File: config.mk
export PLATFORM = ihp-sg13g2
export DESIGN_NAME = fp_normalize_pack
export DESIGN_NICKNAME = d
export VERILOG_FILES = /design/src/rtl/fp_normalize_pack_pkg.sv /design/src/rtl/fp_normalize_pack_lzc.sv /design/src/rtl/fp_normalize_pack.sv
export SDC_FILE = /design/constraint.sdc
export NUM_CORES = 1
export LEC_CHECK = 0
export BUFFER_PORTS_ARGS = -buffer_cell sg13g2_buf_4
export CELL_PAD_IN_SITES_DETAIL_PLACEMENT = 1
export CELL_PAD_IN_SITES_GLOBAL_PLACEMENT = 2
export CORE_MARGIN = 20
export CORE_UTILIZATION = 40
export CTS_CLUSTER_SIZE = 7
export DETAILED_ROUTE_END_ITERATION = 6
export GPL_TIMING_DRIVEN = 0
export PLACE_DENSITY = 0.86
export SLEW_MARGIN = 20
export SYNTH_ARGS = -nofsm -noshare
export SYNTH_HDL_FRONTEND = slang
export SYNTH_SLANG_ARGS = --single-unit
File: constraint.sdc
create_clock -name clk -period 1.69 [get_ports clk]
set_input_delay 0.2535 -clock clk [delete_from_list [all_inputs] [get_ports clk]]
set_output_delay 0.2535 -clock clk [all_outputs]
set_load 0.01 [all_outputs]
File: src/rtl/fp_normalize_pack_pkg.sv
// Shared types and constants for the FP add back end (normalize, round, pack).
// Package name float_struct is what the datapath modules import.
package float_struct;

   localparam int          EXP_BIAS = 127;
   localparam int          EXP_MAX  = 255;
   localparam logic [31:0] QNAN     = 32'h7FC0_0000;

   typedef enum logic [1:0] {
      OK  = 2'b00,
      NAN = 2'b01,
      INF = 2'b10,
      NUL = 2'b11
   } states;

   typedef struct packed {
      logic        sign;
      logic [7:0]  exp;
      logic [22:0] frac;
   } float_point_num;

   // Captured adder result, before any analysis
   typedef struct packed {
      logic        sign;
      logic [7:0]  exp;
      logic [24:0] mant;
      logic [2:0]  grs;
      states       cls;
   } raw_t;

   // Adder result plus carry / leading-zero / zero detection
   typedef struct packed {
      logic        sign;
      logic [7:0]  exp;
      logic [24:0] mant;
      logic [2:0]  grs;
      states       cls;
      logic        carry;
      logic [4:0]  lzc;
      logic        zero;
   } det_t;

   // Normalized value; exp is 10-bit two's complement so underflow stays visible
   typedef struct packed {
      logic        sign;
      logic [9:0]  exp;
      logic [23:0] mant;
      logic        g;
      logic        r;
      logic        s;
      states       cls;
      logic        zero;
   } norm_t;

   function automatic float_point_num pack_fp(input logic s, input logic [7:0] e, input logic [22:0] f);
      float_point_num v;
      v.sign = s;
      v.exp  = e;
      v.frac = f;
      return v;
   endfunction

endpackage

File: src/rtl/fp_normalize_pack_lzc.sv
// fp_lzc24: combinational leading-zero counter for a 24-bit mantissa.
// Returns 0..23 for the index of the first set bit from the top, 24 when the input is zero.
module fp_lzc24 (
   input  logic [23:0] din,
   output logic [4:0]  cnt
);

   logic [5:0] nib_nz;
   logic [1:0] nib_cnt [6];

   // Nibble 0 is the most significant nibble
   for (genvar gi = 0; gi < 6; gi++) begin : g_nib
      logic [3:0] nib;
      assign nib         = din[23 - 4*gi -: 4];
      assign nib_nz[gi]  = |nib;
      assign nib_cnt[gi] = nib[3] ? 2'd0 :
                           nib[2] ? 2'd1 :
                           nib[1] ? 2'd2 : 2'd3;
   end

   always_comb begin
      cnt = 5'd24;
      for (int i = 5; i >= 0; i--) begin
         if (nib_nz[i]) begin
            cnt = 5'(4 * i) + {3'b000, nib_cnt[i]};
         end
      end
   end

endmodule

File: src/rtl/fp_normalize_pack.sv
// Normalize, round and pack the raw FP adder result into an IEEE-754 single.
// Define FP_PACK_ROUND_EN for round-to-nearest-even; otherwise the result is truncated.
module fp_normalize_pack
   import float_struct::*;
#(
   parameter int EXP_W  = 8,
   parameter int FRAC_W = 23
) (
   input  logic                    clk,
   input  logic                    rst,
   input  logic                    sign,
   input  logic [EXP_W-1:0]        exp,
   input  logic [FRAC_W+1:0]       mant,
   input  logic [2:0]              grs,
   input  logic [1:0]              in_state,
   input  logic                    arg_vld,
   output logic                    arg_rdy,
   output logic [EXP_W+FRAC_W:0]   result,
   output logic [1:0]              state,
   output logic                    res_vld,
   input  logic                    res_rdy
);

`ifdef FP_PACK_ROUND_EN
   localparam logic ROUND_EN = 1'b1;
`else
   localparam logic ROUND_EN = 1'b0;
`endif

   logic        adv;
   logic        raw_vld_q, raw_vld_d;
   logic        det_vld_q, det_vld_d;
   logic        norm_vld_q, norm_vld_d;
   logic        res_vld_q, res_vld_d;
   raw_t        raw_q, raw_d;
   det_t        det_q, det_d;
   norm_t       norm_q, norm_d;
   logic [31:0] result_q, result_d;
   states       state_q, state_d;

   logic [4:0]  lzc;
   logic [25:0] shl;
   logic        inc;
   logic        rnd_c;
   logic [22:0] frac_rnd;
   logic [9:0]  exp_rnd;

   // Whole pipeline advances together; a held output freezes every stage
   assign adv     = ~res_vld_q | res_rdy;
   assign arg_rdy = adv;

   fp_lzc24 u_lzc (
      .din (raw_q.mant[23:0]),
      .cnt (lzc)
   );

   always_comb begin
      raw_vld_d = raw_vld_q;
      raw_d     = raw_q;
      if (adv) begin
         raw_vld_d = arg_vld;
         if (arg_vld) begin
            raw_d.sign = sign;
            raw_d.exp  = exp;
            raw_d.mant = mant;
            raw_d.grs  = grs;
            raw_d.cls  = states'(in_state);
         end
      end
   end

   always_comb begin
      det_vld_d = det_vld_q;
      det_d     = det_q;
      if (adv) begin
         det_vld_d = raw_vld_q;
         if (raw_vld_q) begin
            det_d.sign  = raw_q.sign;
            det_d.exp   = raw_q.exp;
            det_d.mant  = raw_q.mant;
            det_d.grs   = raw_q.grs;
            det_d.cls   = raw_q.cls;
            det_d.carry = raw_q.mant[24];
            det_d.lzc   = lzc;
            det_d.zero  = (raw_q.mant == 25'd0) && (raw_q.grs == 3'd0);
         end
      end
   end

   always_comb begin
      norm_vld_d = norm_vld_q;
      norm_d     = norm_q;
      // Guard and round ride along with the mantissa on a left shift
      shl        = {det_q.mant[23:0], det_q.grs[2:1]} << det_q.lzc;
      if (adv) begin
         norm_vld_d = det_vld_q;
         if (det_vld_q) begin
            norm_d.sign = det_q.sign;
            norm_d.cls  = det_q.cls;
            norm_d.zero = det_q.zero;
            if (det_q.carry) begin
               norm_d.exp  = {2'b00, det_q.exp} + 10'd1;
               norm_d.mant = det_q.mant[24:1];
               norm_d.g    = det_q.mant[0];
               norm_d.r    = det_q.grs[2];
               norm_d.s    = det_q.grs[1] | det_q.grs[0];
            end else begin
               norm_d.exp  = {2'b00, det_q.exp} - {5'b00000, det_q.lzc};
               norm_d.mant = shl[25:2];
               norm_d.g    = shl[1];
               norm_d.r    = shl[0];
               norm_d.s    = det_q.grs[0];
            end
         end
      end
   end

   // A fraction wrap with the hidden bit set is a carry out of bit 23: exponent bumps, fraction is 0
   always_comb begin
      inc               = ROUND_EN & norm_q.g & (norm_q.r | norm_q.s | norm_q.mant[0]);
      {rnd_c, frac_rnd} = {1'b0, norm_q.mant[22:0]} + {23'd0, inc};
      exp_rnd           = norm_q.exp + {9'd0, rnd_c & norm_q.mant[23]};
   end

   always_comb begin
      res_vld_d = res_vld_q;
      result_d  = result_q;
      state_d   = state_q;
      if (adv) begin
         res_vld_d = norm_vld_q;
         if (norm_vld_q) begin
            if (norm_q.cls == NAN) begin
               result_d = QNAN;
               state_d  = NAN;
            end else if (norm_q.cls == INF) begin
               result_d = pack_fp(norm_q.sign, 8'hFF, 23'h0);
               state_d  = INF;
            end else if (norm_q.zero || (norm_q.cls == NUL)) begin
               result_d = 32'h0000_0000;
               state_d  = NUL;
            end else if ($signed(norm_q.exp) <= $signed(10'd0)) begin
               result_d = pack_fp(norm_q.sign, 8'h00, 23'h0);
               state_d  = NUL;
            end else if ($signed(exp_rnd) >= $signed(10'(EXP_MAX))) begin
               result_d = pack_fp(norm_q.sign, 8'hFF, 23'h0);
               state_d  = INF;
            end else begin
               result_d = pack_fp(norm_q.sign, exp_rnd[7:0], frac_rnd);
               state_d  = OK;
            end
         end
      end
   end

   always_ff @(posedge clk) begin
      if (rst) begin
         raw_vld_q  <= 1'b0;
         det_vld_q  <= 1'b0;
         norm_vld_q <= 1'b0;
         res_vld_q  <= 1'b0;
         raw_q      <= '0;
         det_q      <= '0;
         norm_q     <= '0;
         result_q   <= 32'h0000_0000;
         state_q    <= OK;
      end else begin
         raw_vld_q  <= raw_vld_d;
         det_vld_q  <= det_vld_d;
         norm_vld_q <= norm_vld_d;
         res_vld_q  <= res_vld_d;
         raw_q      <= raw_d;
         det_q      <= det_d;
         norm_q     <= norm_d;
         result_q   <= result_d;
         state_q    <= state_d;
      end
   end

   assign result  = result_q;
   assign state   = state_q;
   assign res_vld = res_vld_q;

endmodule
* Word level (Yosys, flattened, before mapping) *
Cells that the tools add are included.
Widths: inputs -> output; s select.

cells by class
  shifts and indexed selects = 1
  $add $sub $neg = 7
  bitwise gates (word level) = 3
  reduce and logical (&&, ||, !) cells = 14
  equal/unequal tests = 3
  order comparisons = 2
  mux-type cells = 35

operators with widths
  operator             count
  $mux 32              3
  $mux 31              2
  $mux 37              1
  $mux 2               17
  $mux 5               6
  $shl 26x5->26        1
  $logic_not 25->1     1
  $reduce_or 4->1      6
  $add 4x2->5 const A  2
  $add 5x2->5 const A  2
  $ge 10x9->1 const B  1
  $le 10x1->1 const B  1
  $add 8x1->9 const B  1
  $sub 8x5->9          1
  $reduce_and 2->1     4
  $mux 1               6
  $add 3x2->4 const A  1
  $eq 2x2->1 const B   2
  $logic_not 3->1      1
  $eq 2x1->1 const B   1
  $or 1x1->1           2
  $logic_and 1x1->1    1
  $logic_or 1x1->1     1
  $not 1->1            1

storage, ports and cells
  register bits after elaboration = 160
  input bits = 43
  output and inout bits = 36
  logic and storage cells = 89

* Longest topological paths before layout *
  word-level depth = 10
  depth in mapped cells = 9
  depth with buffers taken out = 7

* Cells and area by module *
A second synthesis with hierarchy kept.

second synthesis, totals
  cells, all modules = 976
  area total of the unflattened synthesis = 15744.0 sq um

modules (own cells, without submodules)
  module             sequential area each (sq um)  times used  cells an instance  area an instance (sq um)
  fp_normalize_pack  7740.2                        1           927                15230.5
  fp_lzc24           0.0                           1           49                 513.5

* Worst setup path before layout *
OpenSTA, ideal clock, no wires.

  kind = register to register
  from = register det_q[2] (netlist bit)
  to = register norm_q[24] (netlist bit)
  setup slack = 0.485 ns
  required time = 1.571 ns
  data arrival time = 1.086 ns
  buffers on the path = 2
  cell stages (with the launch flop) = 9
  clock period less this slack = 1.205 ns
  library setup time = 0.119 ns
  cells stage by stage = dfrbpq_1 buf_16 buf_4 mux2_1 mux2_1 mux2_1 a221oi_1 o21ai_1 nor2b_1

between the ends
  longest elaborated chain between the ends = 2

RTL lines
  item                    line                      RTL
  from (decl)             fp_normalize_pack.sv:36   det_t det_q, det_d;
  from (signal assigned)  fp_normalize_pack.sv:172  det_q <= det_d;
  $shl 26x5->26           fp_normalize_pack.sv:94   shl = {det_q.mant[23:0], det_q.grs[2:1]} << det_q.lzc;
  $mux 37                 fp_normalize_pack.sv:101  if (det_q.carry) begin
  to (signal assigned)    fp_normalize_pack.sv:173  norm_q <= norm_d;
  to (decl)               fp_normalize_pack.sv:37   norm_t norm_q, norm_d;

Every way passes these cells.
A chain may end at the register's enable or synchronous reset.

* Final worst setup path *
  from = register det_q[1] (netlist bit)
  to = register norm_q[27] (netlist bit)

The elaborated chain is that of the path after synthesis.

==> run metrics <==
status=finished with violations; failing checks=max-fanout violations; initial antenna violation count=0; Detailed Route Iter0 Violations=360; min cycle time layout=1600 ps; RR Startpoint=det_q[1]; Die ar.=57500 sq um; die width=240 um; Metal4 GRT Util=0.158%; CP Launch Type=flop; filler cell count in the final layout=2657; WL/cell=29.2 um; total track usage=9.05%; # IOs=79; Metal2 Use GR=22.4%; Std-Cell Rows=52; worst-margin pin slew=315 ps; Final setup viols=0; DR pass1 iterations=4; Synth cell types=40; htree depth=5; Yosys reg bits=158; fmax=626 MHz; PwrDens=498 nW/um^2; Metal3 Resource Use GR=14.5%; global route overflow=0; share of layout cells above drive strength 1=16.3%; core area=39200 sq um; area leader, netlist=dfrbpq_1; Slew headroom=87.4%; CTS buffer count=49; CP Max Fanout=8; largest cells by area after synthesis=dfrbpq_1, nand2_1, a21oi_1; final period utilization=94.5%; WP data arrival=1840 ps; ys flop type=dfrbpq_1; GPL Wtd Cong=0.508; Die Y=240 um; clock root buffer=buf_8; Syn Area/Cell=16.3 sq um; Starting Density=40.8%; placed inst area=18700 sq um; Setup Skew=9.20 ps; Hold WC Path Type=primary input to flop; remaining antenna violation count=0; clk slew on worst S/H paths=30 ps; Longest Clk Path Bufs=3; # Taps=0; VDD IR-drop max=11.6 mV; largest net degree at the start of global routing=17; latest clock arrival within the worst-skew pair=370 ps; cells after synthesis=979; number of global-route vias before repair=8720; Syn Std Cell Area=16000 sq um; post-synth top area share=48.5%; CP Class=flop to flop; Layout Nets=1383; Max-Cap Viols=0; Layout area overhead=27.8%; CP Capture Type=flop; CTS tree=built; fin area=20400 sq um; first-pass GRT wire length=60400 um; Hold Vio Cnt, Final=0; clock sink total=158; Post-Route WL=39100 um; most frequent cells in the layout=nand2_1, dfrbpq_1, tiehi; Syn. warnings=1; crit path from=det_q[1]; Setup Total Neg Slack=0 ps; busiest grt layer=Metal2; max-fanout violation count=1; HP Start=mant[6]; RSZ-0062 raised after global routing=false; CP required=1940 ps; sequential-to-total area share from yosys stat=48.5%; port bufs=77; Residual DRC=0; ANT cells=0; Pins Over Slew Limit=0; Lkg Pwr=1170 nW; Final HPWL DP=31200 um; commonest non-fill, non-tap cell in the layout=nand2_1; Vias=7970; Via-to-Cell Ratio=5.95
[metal layers]
metal / up-vias / wire [um] / part of all wire [%]
Metal5: - / 4 / 0.010
Metal1: 4114 / - / -
Metal4: 2 / 1070 / 2.7
Metal3: 158 / 17500 / 45
Metal2: 3696 / 20500 / 52
[area by class of cell]
type / instances / area (sq um) / area share [%]
timing repair buffer: 153 / 1780 / 8.71
buffer: 95 / 989 / 4.84
tie: 158 / 1150 / 5.62
inverter: 25 / 138 / 0.676
sequential: 158 / 7740 / 37.9
clock buffer: 49 / 1500 / 7.37
multi-input combinational: 700 / 7110 / 34.8
clock inverter: 2 / 10.9 / 0.0533
[cells by family after synthesis]
logic type	Yosys count	share of synthesized area [%]
simple gates	374	19.3
compound gates	262	16.6
buf+inv	120	7.06
flops	158	48.5
other cells	1	0.0455
xor+xnor	4	0.364
mux	60	8.21
[worst max-delay path, stage by stage, from the launching register on]
cell and delay (ps):
dfrbpq_1 200, buf_8 80, buf_4 140, buf_8 110, buf_4 130, mux4_1 270, mux2_1 140, a22oi_1 110
nor2_1 60, a221oi_1 130, a21oi_1 100
[per-stage QoR]
stage	utilization [%]	cells	power [W]	setup WS (ps)	hold slack (ps)
2_1_floorplan	-	1136	0.00581	485	273
3_3_place_gp	46.5	1213	0.00603	206	284
3_5_place_dp	47.9	1284	0.00610	-321	286
4_1_cts	51.9	1336	0.0102	10.7	28.0
5_1_grt	52.1	1340	0.0105	1.81	26.6
6_report	52.1	1340	0.0102	92.1	53.9
[flip-flops by register name, summed over array words and instances, names as in the netlist]
name / cells
norm_vld_q: 1
state: 2
norm_q: 37
result: 32
raw_vld_q: 1
det_q: 44
raw_q: 39
det_vld_q: 1
res_vld: 1
[synthesized netlist by cell type, types with 5 or more instances]
| cell type | number |
|---|---|
| nand2_1 | 205 |
| dfrbpq_1 | 158 |
| a21oi_1 | 131 |
| nor2_1 | 55 |
| o21ai_1 | 52 |
| buf_1 | 48 |
| mux2_1 | 48 |
| a22oi_1 | 39 |
| buf_2 | 30 |
| a221oi_1 | 29 |
| inv_1 | 24 |
| nor3_1 | 21 |
| nand3_1 | 19 |
| nor2b_1 | 13 |
| mux4_1 | 11 |
| buf_8 | 10 |
| nor4_1 | 9 |
| a21o_1 | 8 |
| and2_1 | 8 |
| nand3b_1 | 8 |
| or2_1 | 8 |
| buf_4 | 6 |
| nand2b_1 | 5 |
[final timing paths]
| path | end | slack (ps) | cells past startpoint |
|---|---|---|---|
| max | norm_q[27] | 90 | 10 |
| min | raw_q[11] | 50 | 3 |
| max reg2reg | norm_q[27] | 90 | 10 |
| min reg2reg | det_q[43] | 290 | 2 |
[report_power, final]
part | internal (W) | switching [W]
combinational | 0.000358 | 0.000446
clock | 0.00281 | 0.00127
sequential | 0.00521 | 0.0000646
total | 0.00838 | 0.00178
[repair_timing]
item	4_1_cts	5_1_grt
setup buffers	1	3
pin swaps	1	3
resized for setup	17	22
setup endpoints to repair	94	92
hold buffers	0	0
No activity file was read; power rests on OpenSTA's default activity.
